==> src/rtl/pipeline_hazard_ctrl.sv <==
// pipeline_hazard_ctrl
//   Central stall/flush controller for the 5-stage pipeline. Each cycle it
//   decides, combinationally from registered state and current inputs, which
//   pipeline registers hold, which take a bubble, and whether the MEM_WB write
//   is suppressed. Three sources, highest priority first:
//     1. multi-cycle memory/MMIO access in MEM (req/ready with timeout)
//     2. taken branch/jump resolved in EX
//     3. load-use hazard between EX (load) and ID
//   Saturating stall/flush counters and a sticky timeout flag feed debug MMIO.
//
// Ports
//   clk, rst                      clock, synchronous active-high reset
//   id_rs1/id_rs2, id_use_rs1/2   ID-stage source registers and their use bits
//   ex_mem_read, ex_rd            EX-stage load flag and destination register
//   ex_branch_taken               EX resolved a taken branch this cycle
//   mem_req, mem_ready            MEM-stage access request / completion
//   *_stall                       hold the named pipeline register
//   if_id_flush, id_ex_flush      load a bubble into the named register
//   wb_bubble                     suppress the register write on MEM_WB input
//   err_timeout                   sticky: a memory access timed out
//   stall_cnt, flush_cnt          saturating cycle counts of pc_stall/id_ex_flush

// Saturating up-counter used for the performance counters.
module phc_sat_cnt #(
  parameter int W = 16
) (
  input  logic         clk,
  input  logic         rst,
  input  logic         inc,
  output logic [W-1:0] cnt
);
  always_ff @(posedge clk) begin
    if (rst)                   cnt <= '0;
    else if (inc && cnt != '1) cnt <= cnt + {{(W-1){1'b0}}, 1'b1};
  end
endmodule

module pipeline_hazard_ctrl #(
  parameter int TIMEOUT = 255   // legal range 2..65535
) (
  input  logic        clk,
  input  logic        rst,
  input  logic [4:0]  id_rs1,
  input  logic [4:0]  id_rs2,
  input  logic        id_use_rs1,
  input  logic        id_use_rs2,
  input  logic        ex_mem_read,
  input  logic [4:0]  ex_rd,
  input  logic        ex_branch_taken,
  input  logic        mem_req,
  input  logic        mem_ready,
  output logic        pc_stall,
  output logic        if_id_stall,
  output logic        id_ex_stall,
  output logic        ex_mem_stall,
  output logic        mem_wb_stall,
  output logic        if_id_flush,
  output logic        id_ex_flush,
  output logic        wb_bubble,
  output logic        err_timeout,
  output logic [15:0] stall_cnt,
  output logic [15:0] flush_cnt
);

  typedef enum logic {RUN, MEM_WAIT} state_t;

  localparam logic [15:0] TMO = 16'(TIMEOUT);

  state_t      state, state_nxt;
  logic [15:0] wait_cnt, wait_nxt;
  logic        err_set;
  logic        load_use;

  // A load in EX whose destination is read by the ID instruction. x0 never
  // carries a real dependency.
  assign load_use = ex_mem_read && (ex_rd != 5'd0) &&
                    ((id_use_rs1 && (id_rs1 == ex_rd)) ||
                     (id_use_rs2 && (id_rs2 == ex_rd)));

  // ---------------------------------------------------------------------------
  // State registers
  // ---------------------------------------------------------------------------
  always_ff @(posedge clk) begin
    if (rst) begin
      state       <= RUN;
      wait_cnt    <= '0;
      err_timeout <= 1'b0;
    end else begin
      state    <= state_nxt;
      wait_cnt <= wait_nxt;
      if (err_set) err_timeout <= 1'b1;
    end
  end

  // ---------------------------------------------------------------------------
  // Next state and Mealy hazard outputs
  // ---------------------------------------------------------------------------
  always_comb begin
    state_nxt    = state;
    wait_nxt     = wait_cnt;
    err_set      = 1'b0;
    pc_stall     = 1'b0;
    if_id_stall  = 1'b0;
    id_ex_stall  = 1'b0;
    ex_mem_stall = 1'b0;
    mem_wb_stall = 1'b0;
    if_id_flush  = 1'b0;
    id_ex_flush  = 1'b0;
    wb_bubble    = 1'b0;

    if (!rst) begin
      // Memory hold: freeze everything up to EX_MEM and let MEM_WB take a
      // bubble each cycle; MEM_WB itself keeps advancing so the instruction
      // ahead of the access retires. Branch/load-use are ignored here since
      // their instructions are held and re-evaluated on release.
      if ((state == RUN && mem_req && !mem_ready) ||
          (state == MEM_WAIT && !mem_ready && wait_cnt < TMO)) begin
        pc_stall     = 1'b1;
        if_id_stall  = 1'b1;
        id_ex_stall  = 1'b1;
        ex_mem_stall = 1'b1;
        wb_bubble    = 1'b1;
        state_nxt    = MEM_WAIT;
        wait_nxt     = (state == RUN) ? 16'd1 : wait_cnt + 16'd1;
      end else begin
        if (state == MEM_WAIT) begin
          // Release: ready arrived, or the timeout forced it. A timed-out
          // result is garbage, so its write-back is still suppressed.
          state_nxt = RUN;
          wait_nxt  = '0;
          if (!mem_ready) begin
            wb_bubble = 1'b1;
            err_set   = 1'b1;
          end
        end
        // The branch squashes the dependent ID instruction anyway, so it
        // overrides the load-use stall.
        if (ex_branch_taken) begin
          if_id_flush = 1'b1;
          id_ex_flush = 1'b1;
        end else if (load_use) begin
          pc_stall    = 1'b1;
          if_id_stall = 1'b1;
          id_ex_flush = 1'b1;
        end
      end
    end
  end

  // ---------------------------------------------------------------------------
  // Performance counters
  // ---------------------------------------------------------------------------
  phc_sat_cnt #(.W(16)) u_stall_cnt (
    .clk (clk),
    .rst (rst),
    .inc (pc_stall),
    .cnt (stall_cnt)
  );

  phc_sat_cnt #(.W(16)) u_flush_cnt (
    .clk (clk),
    .rst (rst),
    .inc (id_ex_flush),
    .cnt (flush_cnt)
  );

endmodule

==> config.mk <==
export PLATFORM = asap7
export DESIGN_NAME = pipeline_hazard_ctrl
export DESIGN_NICKNAME = d
export VERILOG_FILES = /design/src/rtl/pipeline_hazard_ctrl.sv
export SDC_FILE = /design/constraint.sdc
export NUM_CORES = 1
export LEC_CHECK = 0
export ABC_CLOCK_PERIOD_IN_PS = 640
export CAP_MARGIN = 20
export CORE_MARGIN = 1.2
export CORE_UTILIZATION = 56
export CORNER = BC
export CTS_BUF_LIST = BUFx8_ASAP7_75t_R
export CTS_CLUSTER_DIAMETER = 10
export DETAILED_ROUTE_END_ITERATION = 10
export DONT_BUFFER_PORTS = 1
export PLACE_DENSITY = 0.74
export SYNTH_ARGS = -nofsm -noshare
export SYNTH_HDL_FRONTEND = slang
export SYNTH_SLANG_ARGS = --single-unit
export TNS_END_PERCENT = 10
==> constraint.sdc <==
# times in ps, capacitances in fF
create_clock -name clk -period 640 [get_ports clk]
set_input_delay 160 -clock clk [delete_from_list [all_inputs] [get_ports clk]]
set_output_delay 160 -clock clk [all_outputs]
set_load 5 [all_outputs]
==> flow_summary_export.csv, run 1 <==
group,metric,value,unit
detailed_routing,routed-via-count,2416,
timing,hold-worst-slack,37.00,ps
place,dp_cells,328,
synthesis,synth_area_leaders,"DFFHQNx1_ASAP7_75t_R (34%), INVx1_ASAP7_75t_R (5.4%), XNOR2x2_ASAP7_75t_R (4.9%)",
synthesis,ys_dominant_reg_cell,"DFFHQNx1_ASAP7_75t_R",
timing,timing.final.crit_share,70.85,%
detailed_routing,total_detailed_routing_wirelength,643,microns
synthesis,syn_nets,306,
setup_path,setup.reg_to_reg.worst_slack,389,ps
global_routing,first_global_vias,2231,
clock_network,cts.clk_slew.worst_paths,12,ps
layout,fin_util,59.47,%
floorplanning,core.rowCount,29,
synthesis,post_synth.cell_area_avg,0.1261,sq um
power,power_density,5374,nW/um^2
clock_network,max-clock-path-buffers,2,
power,combinational_power_share,10.1,%
setup_path,largest_fanout_on_the_critical_path,29,
setup_path,critical_path_class,"in -> out",
worst_hold_path,min-delay-path-class,"reg -> reg",
floorplanning,die-height,10.38,microns
floorplanning,floorplan.die_area,107.8,sq um
layout,num-fill-cells,341,
synthesis,yosys_warnings,1,
layout,num-nets-final,300,
setup_path,cpMaxStageDelayCell,"INVx1_ASAP7_75t_R",
setup_path,worstPathCellList,"INVx1 -> AND3x1 -> AND2x2",
setup_path,cp_num_buf_inv,1,
layout,area_growth_syn_to_layout,3.597,%
global_routing,global_route.usage.total,7.306,%
timing,tightestPinTransition,141.1,ps
detailed_routing,avgRoutedWirePerCell,1.914,microns
run_status,run_status,"complete, no violations",
power,total_chip_power,0.0001986,W
power,power_leakage,22.98,nW
power,sequentialPowerShare,51.1,%
clock_network,insertion_delay,37,ps
clock_network,clock-sinks,42,
synthesis,synth_top_area_share,34.33,%
timing,count_of_final_hold_check_violations,0,
setup_path,worst-endpoint-arrival,293,ps
power,power.share.clock,38.8,%
timing,max_slew_margin,55.92,%
floorplanning,io-pin-count,64,
detailed_routing,postRouteAntennaNets,0,
clock_network,clock_tree.htree_level_count,2,
detailed_routing,drt_iter0_drc,66,
synthesis,ff_latch_count_synth,42,
timing,clock_skew,1.964,ps
setup_path,required,480,ps
setup_path,critical_path.startpoint_type,"input pin",
power,ir_worst_vdd,0.001380,V
setup_path,crit_family,"simple AND/OR/NAND/NOR gates",
place,buffer_ports.inserted,0,
clock_network,cts_root_buffer,"BUFx8_ASAP7_75t_R",
detailed_routing,drc,0,
layout,multi_input_gate_area,19.90,sq um
layout,sequential_cell_area,12.25,sq um
setup_path,timing.critical_path.slowest_cell_delay,62,ps
clock_network,cts_tree,"done",
synthesis,ys_seq_area_share,34.33,%
detailed_routing,vias_per_cell,7.190,
place,gp_routability_congestion,0.5400,
timing,timing.fmax,2205,MHz
power,power.switching_fraction,23.49,%
timing,setup_total_negative_slack,0,ps
timing,grt_setup_unrepaired,"false",
synthesis,synth_area,35.68,sq um
place,place_hpwl,496.8,microns
clock_network,cts_resized,0,
timing,maxSlewViolCount,0,
detailed_routing,drt_pass1_iterations,2,
synthesis,synth_async_sr_flop_share,0,%
layout,instances_no_fill,336,
clock_network,cts.repair_timing.setup_buffer_count,0,
synthesis,netlist-cell-type-count,43,
floorplanning,chipWidth,10.38,microns
timing,setup_viol_count_final,0,
clock_network,holdBufCountCts,0,
global_routing,grt_start_max_net_pins,30,
synthesis,synth_area_leader_cell,"DFFHQNx1_ASAP7_75t_R",
setup_path,crit_path_end_kind,"primary output",
layout,insertedDiodeCount,0,
layout,proportion_of_layout_cells_with_a_drive_suffix_above_1,25.18,%
global_routing,global_route_wire_length_before_repair,1036,microns
timing,fin_crit,453.4,ps
clock_network,tritoncts.num_buffers,5,
synthesis,synthesis.instances,283,
floorplanning,design.core.area,62.15,sq um
global_routing,grt_overflow,0,
power,net-switching-power,0.00004665,W
floorplanning,initial_core_util,57.40,%
power,p_int,0.0001519,W
flow_run,max-cap-violations,0,
power groups by stage:
stage               Sequential, W   Clock, W  Combinational, W
floorplan                0.000105          0         0.0000227
global placement         0.000105          0         0.0000200
detailed placement       0.000105          0         0.0000200
CTS                      0.000102  0.0000774         0.0000201
global route             0.000102  0.0000804         0.0000208
finish                   0.000102  0.0000770         0.0000200
stage by stage:
step | instance area [sq um] | setup WS, ps
2_1_floorplan | 35.68 | 192.6
3_3_place_gp | 35.81 | 190.0
3_5_place_dp | 35.81 | 188.1
4_1_cts | 36.96 | 188.0
5_1_grt | 36.96 | 179.1
6_report | 36.96 | 186.6
cells by family (layout without fill, tap and decap cells):
family	after synthesis	after routing	share of synthesized area, %
compound gates	62	62	19.82
simple gates	109	109	30.57
buf+inv	57	52	9.767
flops	42	42	34.33
xor+xnor	12	12	5.394
other cells	1	1	0.1226
worst reg2reg max path: stages, from the launching register on:
cell                  delay [ps]
DFFHQNx1_ASAP7_75t_R          50
OR5x1_ASAP7_75t_R             60
NOR3x2_ASAP7_75t_R            19
AO32x1_ASAP7_75t_R            25
OA22x2_ASAP7_75t_R            37
OR3x4_ASAP7_75t_R             33
AND3x1_ASAP7_75t_R            18
sequential cells by signal, indices dropped and copies added (netlist names):
register / count
wait_cnt: 8
err_timeout: 1
u_stall_cnt.cnt: 16
state: 1
u_flush_cnt.cnt: 16
layout make-up:
type | instances | share of cell area [%]
clock buffers | 6 | 2.840
clock inverters | 2 | 0.2761
inverters | 44 | 5.207
multi-input cells | 183 | 53.85
flip-flops and latches | 42 | 33.14
well taps | 58 | 4.576
tie cells | 1 | 0.1183
Yosys cell counts (2+ instances only):
| cell | count |
|---|---|
| AOI211x1_ASAP7_75t_R | 4 |
| NAND2x1_ASAP7_75t_R | 11 |
| OR3x4_ASAP7_75t_R | 6 |
| OR4x1_ASAP7_75t_R | 12 |
| OR3x2_ASAP7_75t_R | 2 |
| OA21x2_ASAP7_75t_R | 8 |
| NOR2x1_ASAP7_75t_R | 15 |
| OR4x2_ASAP7_75t_R | 4 |
| INVx1_ASAP7_75t_R | 44 |
| AND2x2_ASAP7_75t_R | 7 |
| OAI21x1_ASAP7_75t_R | 12 |
| BUFx2_ASAP7_75t_R | 7 |
| AND3x2_ASAP7_75t_R | 3 |
| AND5x1_ASAP7_75t_R | 4 |
| BUFx12f_ASAP7_75t_R | 2 |
| XNOR2x2_ASAP7_75t_R | 11 |
| OR2x2_ASAP7_75t_R | 4 |
| AOI21x1_ASAP7_75t_R | 6 |
| OR5x1_ASAP7_75t_R | 3 |
| BUFx6f_ASAP7_75t_R | 3 |
| DFFHQNx1_ASAP7_75t_R | 42 |
| OA211x2_ASAP7_75t_R | 8 |
| AND4x1_ASAP7_75t_R | 3 |
| AND3x1_ASAP7_75t_R | 17 |
| AO21x1_ASAP7_75t_R | 17 |
| OR3x1_ASAP7_75t_R | 11 |
worst paths after layout:
| kind | to | startpoint | depth (start not counted) |
|---|---|---|---|
| worst max register to register | u_stall_cnt.cnt[13] | u_stall_cnt.cnt[4] | 6 |
| worst min-delay path | u_stall_cnt.cnt[15] | u_stall_cnt.cnt[15] | 1 |
| worst max-delay path | if_id_flush | rst | 3 |
| worst min register to register | u_stall_cnt.cnt[15] | u_stall_cnt.cnt[15] | 1 |
placed cells by master (no fill, tap or decap), drive strengths merged:
master and count:
AO32 1, OR4 16, AOI21 6, OR3 19
OR2 5, AND3 20, AOI22 1, NOR2 15
OA21 8, OAI22 1, OAI21 12, NOR3 1
AO31 1, OR5 4, AO21 18, AOI211 4
AND2 8, NAND3 1, AO221 1, XNOR2 11
OA22 1, OA211 8, AND4 4, AND5 4
BUF 6, XOR2 1, TIELO 1, DFFHQN 42
INV 46, NAND2 12
per-layer routing:
layer,GRT usage [%],wire length (microns)
M2,15.59,245
M3,13.45,288
M4,3.774,65
M5,3.033,43
M6,0,0
M7,0,0
(Power assumes the default switching activity.)
==> inputs of run 2 (changes only) <==
--- a/config.mk
+++ b/config.mk
@@ -5,7 +5,7 @@
 export SDC_FILE = /design/constraint.sdc
 export NUM_CORES = 1
 export LEC_CHECK = 0
-export ABC_CLOCK_PERIOD_IN_PS = 640
+export ABC_CLOCK_PERIOD_IN_PS = 405
 export CAP_MARGIN = 20
 export CORE_MARGIN = 1.2
 export CORE_UTILIZATION = 56
@@ -14,7 +14,7 @@
 export CTS_CLUSTER_DIAMETER = 10
 export DETAILED_ROUTE_END_ITERATION = 10
 export DONT_BUFFER_PORTS = 1
-export PLACE_DENSITY = 0.74
+export PLACE_DENSITY = 0.77
 export SYNTH_ARGS = -nofsm -noshare
 export SYNTH_HDL_FRONTEND = slang
 export SYNTH_SLANG_ARGS = --single-unit
==> constraint.sdc (replaced) <==
# times in ps, capacitances in fF
create_clock -name clk -period 405 [get_ports clk]
set_input_delay 101.25 -clock clk [delete_from_list [all_inputs] [get_ports clk]]
set_output_delay 101.25 -clock clk [all_outputs]
set_load 5 [all_outputs]
==> run 2 against run 1 <==
  * Critical path depth increased by 2
  * Non-clock buffer count increased by 1
  * Final area grew 0.16%
  * First-iteration DRC count decreased by 23%
  * Sequential power increased by 58%
  * Setup slack worse by 100 ps
  * Hold slack worse by 0.66 ps
  * Critical endpoint is now pc_stall
==> flow_summary_export.csv, run 2 (synthesized netlist as in run 1, its figures left out) <==
group,metric,value,unit
place,place_hpwl,486.3,microns
place,dp_cells,329,
floorplanning,chipWidth,10.38,microns
timing,tightestPinTransition,85.73,ps
floorplanning,design.core.area,62.15,sq um
detailed_routing,vias_per_cell,7.176,
layout,fin_util,59.56,%
setup_path,crit_path_end_kind,"primary output",
place,buffer_ports.inserted,0,
clock_network,cts.clk_slew.worst_paths,13,ps
global_routing,global_route.usage.total,7.231,%
timing,clock_skew,2.154,ps
clock_network,clock_tree.htree_level_count,2,
floorplanning,floorplan.die_area,107.8,sq um
timing,count_of_final_hold_check_violations,0,
clock_network,clock-sinks,42,
layout,num-nets-final,301,
power,power_leakage,23.04,nW
layout,proportion_of_layout_cells_with_a_drive_suffix_above_1,25.54,%
setup_path,largest_fanout_on_the_critical_path,4,
global_routing,global_route_wire_length_before_repair,1022,microns
timing,timing.final.crit_share,79.25,%
power,ir_worst_vdd,0.002013,V
detailed_routing,drt_iter0_drc,51,
timing,setup_total_negative_slack,0,ps
clock_network,cts_tree,"done",
detailed_routing,drt_pass1_iterations,2,
setup_path,worst-endpoint-arrival,220,ps
timing,grt_setup_unrepaired,"false",
detailed_routing,avgRoutedWirePerCell,1.899,microns
timing,setup_viol_count_final,0,
global_routing,grt_overflow,0,
timing,maxSlewViolCount,0,
detailed_routing,routed-via-count,2411,
floorplanning,io-pin-count,64,
setup_path,critical_path.startpoint_type,"input pin",
run_status,run_status,"complete, no violations",
power,power_density,8466,nW/um^2
setup_path,required,304,ps
clock_network,tritoncts.num_buffers,5,
worst_hold_path,min-delay-path-class,"reg -> reg",
layout,insertedDiodeCount,0,
clock_network,max-clock-path-buffers,2,
global_routing,first_global_vias,2259,
timing,max_slew_margin,73.21,%
layout,instances_no_fill,336,
detailed_routing,total_detailed_routing_wirelength,638,microns
floorplanning,initial_core_util,57.40,%
layout,num-fill-cells,359,
clock_network,cts_resized,0,
floorplanning,core.rowCount,29,
timing,fin_crit,321.0,ps
layout,final_cell_area,37.02,sq um
clock_network,insertion_delay,37,ps
setup_path,critical_path_class,"in -> out",
timing,timing.fmax,3116,MHz
place,gp_routability_congestion,0.5533,
clock_network,holdBufCountCts,0,
detailed_routing,drc,0,
power,total_chip_power,0.0003134,W
place,post_place_cell_area,35.90,sq um
layout,mostFrequentLayoutCell,"INVx1_ASAP7_75t_R",
floorplanning,die-height,10.38,microns
layout,area_growth_syn_to_layout,3.760,%
detailed_routing,postRouteAntennaNets,0,
flow_run,max-cap-violations,0,
clock_network,cts.repair_timing.setup_buffer_count,0,
layout,layout_common_cells,"INVx1_ASAP7_75t_R (44), DFFHQNx1_ASAP7_75t_R (42), AND3x1_ASAP7_75t_R (17), AO21x1_ASAP7_75t_R (17), NOR2x1_ASAP7_75t_R (15)",
global_routing,grt_start_max_net_pins,20,
clock_network,cts_root_buffer,"BUFx8_ASAP7_75t_R",
layout,layout_top_registers,"u_flush_cnt.cnt: 16 flops, u_stall_cnt.cnt: 16 flops, wait_cnt: 8 flops",
## run 2: cell types whose count changed in the layout (fill, tap and decap cells not counted)
cell and delta:
INVx1_ASAP7_75t_R -1, BUFx3_ASAP7_75t_R +1, INVx3_ASAP7_75t_R +1, INVx2_ASAP7_75t_R -1
## run 2: through the flow
stage / worst slack (ps) / hold WS, ps
final: 84.03 / 36.33
after global routing: 80.06 / 37.61
after CTS: 84.00 / 36.56
after detailed placement: 84.37 / 36.26
after global placement: 84.27 / 35.88
after floorplan: 75.13 / 35.34
## run 2: worst max-delay path, stage by stage
cell and delay [ps]:
XNOR2x2_ASAP7_75t_R 18, AND4x2_ASAP7_75t_R 28, AOI22x1_ASAP7_75t_R 15, OA21x2_ASAP7_75t_R 24
INVx1_ASAP7_75t_R 32
## run 2: final cells by class
type                            count  area [sq um]  area share [%]
Timing Repair Buffer                1       0.08748          0.2363
Sequential cell                    42         12.25           33.08
Tap cell                           58         1.691           4.569
Clock buffer                        6         1.050           2.836
Multi-Input combinational cell    183         19.90           53.76
Clock inverter                      1       0.07290          0.1969
Tie cell                            1       0.04374          0.1182
Inverter                           44         1.925           5.199
## run 2: path summary, 6_finish.rpt
kind | startpoint | endpoint | slack (ps) | cells past startpoint
max | ex_rd[4] | pc_stall | 84 | 5
max reg2reg | u_stall_cnt.cnt[4] | u_stall_cnt.cnt[13] | 164 | 6
min reg2reg | u_stall_cnt.cnt[15] | u_stall_cnt.cnt[15] | 36 | 1
min | u_stall_cnt.cnt[15] | u_stall_cnt.cnt[15] | 36 | 1
## run 2: metal layers
layer | up-vias | part of all wire (%) | routed length [microns] | track usage [%]
M4 | 38 | 12 | 79 | 4.107
M3 | 139 | 44 | 281 | 13.80
M1 | 964 | - | - | -
M7 | - | 0 | 0 | 0
M2 | 1270 | 38 | 245 | 15.05
M5 | 0 | 4.9 | 31 | 2.380
M6 | 0 | 0 | 0 | 0
## run 2: where the power goes
group | internal, W | switching, W | total, W
combinational | 0.0000135 | 0.0000186 | 0.0000320
sequential | 0.000158 | 0.00000204 | 0.000161
clock | 0.0000683 | 0.0000525 | 0.000121
==> inputs of run 3 (changes only) <==
--- a/config.mk
+++ b/config.mk
@@ -5,7 +5,8 @@
 export SDC_FILE = /design/constraint.sdc
 export NUM_CORES = 1
 export LEC_CHECK = 0
-export ABC_CLOCK_PERIOD_IN_PS = 405
+export ABC_AREA = 1
+export ABC_CLOCK_PERIOD_IN_PS = 285
 export CAP_MARGIN = 20
 export CORE_MARGIN = 1.2
 export CORE_UTILIZATION = 56
==> constraint.sdc (replaced) <==
# times in ps, capacitances in fF
create_clock -name clk -period 285 [get_ports clk]
set_input_delay 71.25 -clock clk [delete_from_list [all_inputs] [get_ports clk]]
set_output_delay 71.25 -clock clk [all_outputs]
set_load 5 [all_outputs]
==> run 3 against run 2 <==
  * Cell count is 23% higher
  * Core utilization is 2.8 points higher
  * Flip-flop and latch count stayed put
  * Global-route usage is 0.23 points lower
  * Critical path depth is 2 higher
  * Die area is 15% higher
  * Clock power is 44% higher
  * Combinational power is 58% higher
  * Hold slack worse by 1.5 ps
  * Power is 45% higher
==> flow_summary_export.csv, run 3 <==
group,metric,value,unit
run_status,run_status,"complete, no violations",
global_routing,global_route.usage.total,6.999,%
layout,sequential_cell_area,12.26,sq um
floorplanning,io-pin-count,64,
synthesis,ff_latch_count_synth,42,
clock_network,cts.clk_slew.worst_paths,13,ps
place,post_place_cell_area,44.02,sq um
timing,timing.final.crit_share,97.31,%
clock_network,cts_root_buffer,"BUFx8_ASAP7_75t_R",
power,total_chip_power,0.0004547,W
setup_path,worst-endpoint-arrival,206,ps
detailed_routing,routed-via-count,2606,
layout,final_cell_area,45.36,sq um
detailed_routing,postRouteAntennaNets,0,
layout,area_growth_syn_to_layout,5.851,%
place,gp_routability_congestion,0.5406,
setup_path,timing.reg2reg.worst_path_depth,10,
floorplanning,initial_core_util,58.89,%
detailed_routing,m4_wirelength,98,microns
timing,hold-worst-slack,34.79,ps
clock_network,clock-sinks,42,
setup_path,required,214,ps
global_routing,grt_overflow,0,
timing,clock_skew,1.924,ps
setup_path,largest_fanout_on_the_critical_path,4,
flow_run,max-cap-violations,0,
synthesis,ys_seq_area_share,28.58,%
timing,timing.fmax,3606,MHz
detailed_routing,drt_pass1_iterations,2,
floorplanning,floorplan.die_area,124.3,sq um
floorplanning,design.core.area,72.77,sq um
floorplanning,chipWidth,11.15,microns
synthesis,yosys.cell_count.top_type,"INVx1_ASAP7_75t_R",
place,post-place-ws,20.06,ps
timing,maxSlewViolCount,0,
layout,multi_input_gate_area,26.58,sq um
synthesis,synth_area_leaders,"DFFHQNx1_ASAP7_75t_R (29%), AOI21x1_ASAP7_75t_R (9.8%), OAI21x1_ASAP7_75t_R (9.3%)",
floorplanning,core.rowCount,31,
clock_network,cts_tree,"done",
power,sequentialPowerShare,50.6,%
synthesis,synth_area,42.85,sq um
worst_hold_path,hold-path-cell-count,1,
power,power_leakage,27.85,nW
detailed_routing,avgRoutedWirePerCell,1.633,microns
detailed_routing,total_detailed_routing_wirelength,676,microns
setup_path,critical_path_class,"reg -> out",
synthesis,top_cells_by_count_synth,"INVx1_ASAP7_75t_R (59), NAND2x1_ASAP7_75t_R (44), DFFHQNx1_ASAP7_75t_R (42), AOI21x1_ASAP7_75t_R (36), OAI21x1_ASAP7_75t_R (34)",
power,power_density,10030,nW/um^2
clock_network,clock_tree.htree_level_count,2,
detailed_routing,drc,0,
clock_network,holdBufCountCts,0,
setup_path,crit_path_end_kind,"primary output",
timing,count_of_final_hold_check_violations,0,
timing,fin_crit,277.3,ps
global_routing,grt_start_max_net_pins,36,
layout,fin_util,62.33,%
layout,insertedDiodeCount,0,
synthesis,yosys_warnings,1,
layout,layout_top_registers,"u_flush_cnt.cnt: 16 flops, u_stall_cnt.cnt: 16 flops, wait_cnt: 8 flops",
floorplanning,die-height,11.15,microns
detailed_routing,vias_per_cell,6.295,
place,place_hpwl,536.4,microns
clock_network,insertion_delay,37,ps
clock_network,tritoncts.num_buffers,5,
worst_hold_path,min-delay-path-class,"in -> reg",
detailed_routing,sum_of_routed_wire_segments_on_m2,246,microns
clock_network,max-clock-path-buffers,2,
power,p_int,0.0003426,W
synthesis,netlist-cell-type-count,28,
synthesis,synth_async_sr_flop_share,0,%
timing,setup_viol_count_final,0,
synthesis,post_synth.cell_area_avg,0.1228,sq um
global_routing,first_global_vias,2534,
layout,layout_common_cells,"INVx1_ASAP7_75t_R (59), NAND2x1_ASAP7_75t_R (44), DFFHQNx1_ASAP7_75t_R (41), AOI21x1_ASAP7_75t_R (36), OAI21x1_ASAP7_75t_R (34)",
layout,proportion_of_layout_cells_with_a_drive_suffix_above_1,22.73,%
power,ir_worst_vdd,0.002779,V
synthesis,synthesis.instances,349,
timing,tightestPinTransition,65.59,ps
power,combinational_power_share,11.2,%
layout,num-fill-cells,396,
place,buffer_ports.inserted,0,
layout,mostFrequentLayoutCell,"INVx1_ASAP7_75t_R",
detailed_routing,m3_length,306,microns
detailed_routing,routed.top_layer,"M5",
power,net-switching-power,0.0001121,W
power,power.share.clock,38.3,%
setup_path,setup.reg_to_reg.worst_slack,41,ps
synthesis,ys_dominant_reg_cell,"DFFHQNx1_ASAP7_75t_R",
timing,max_slew_margin,79.50,%
synthesis,synth_top_area_share,28.58,%
detailed_routing,drt_iter0_drc,38,
power,power.switching_fraction,24.65,%
layout,num-nets-final,374,
timing,timing.final.ws_setup,7.655,ps
synthesis,synth_area_leader_cell,"DFFHQNx1_ASAP7_75t_R",
global_routing,global_route_wire_length_before_repair,1130,microns
synthesis,syn_nets,372,
setup_path,critical_path.startpoint_type,"flop",
-- run 3: worst paths after layout --
kind,startpoint,end
worst max-delay path,wait_cnt[0],pc_stall
worst max register to register,wait_cnt[0],u_flush_cnt.cnt[13]
worst min-delay path,rst,u_flush_cnt.cnt[9]
worst min register to register,u_flush_cnt.cnt[15],u_flush_cnt.cnt[15]
-- run 3: repair_timing --
action                                  CTS  global route
cloned                                    0             0
resized for setup                         1             0
setup buffers                             0             2
endpoints found under the setup margin    2             2
-- run 3: power by group through the flow --
stage	Clock [W]	Combinational, W	Sequential (W)
2_1_floorplan	0	0.0000552	0.000237
3_3_place_gp	0	0.0000495	0.000237
3_5_place_dp	0	0.0000499	0.000237
4_1_cts	0.000176	0.0000499	0.000230
5_1_grt	0.000182	0.0000530	0.000230
6_report	0.000174	0.0000507	0.000230
-- run 3: through the flow --
stage / instances / TNS, ps
2_1_floorplan: 349 / -2.568
3_3_place_gp: 404 / 0
3_5_place_dp: 404 / 0
4_1_cts: 412 / 0
5_1_grt: 414 / -0.6910
6_report: 414 / 0
-- run 3: area by class of cell --
class                   count  area share, %
clock buffers               6          2.314
clock inverters             2         0.2250
inverters                  62          6.204
multi-input cells         231          58.60
flip-flops and latches     42          27.03
well taps                  62          3.986
tie cells                   1        0.09643
repair buffers              8          1.543
-- run 3: routing by layer --
metal	global-route usage, %	vias to the layer above
M1	-	1089
M2	14.31	1356
M3	13.24	131
M4	4.906	30
M5	1.816	0
M6	0	0
M7	0	-
-- run 3: worst max-delay path, cell delays in order (launching register included) --
cell,delay [ps]
DFFHQNx2_ASAP7_75t_R,50
NOR2x2_ASAP7_75t_R,12
NAND2x1_ASAP7_75t_R,11
OAI21x1_ASAP7_75t_R,14
NAND2x1_ASAP7_75t_R,12
AND2x4_ASAP7_75t_R,24
AOI21x1_ASAP7_75t_R,27
INVx5_ASAP7_75t_R,15
-- run 3: logic make-up after synthesis --
| family | share of synthesized area, % |
|---|---|
| buffers and inverters | 9.289 |
| and+or+nand+nor | 28.24 |
| AOI/OAI and AO/OA | 23.68 |
| xor gates and xnor gates | 10.11 |
| other | 0.1021 |
| DFF | 28.58 |
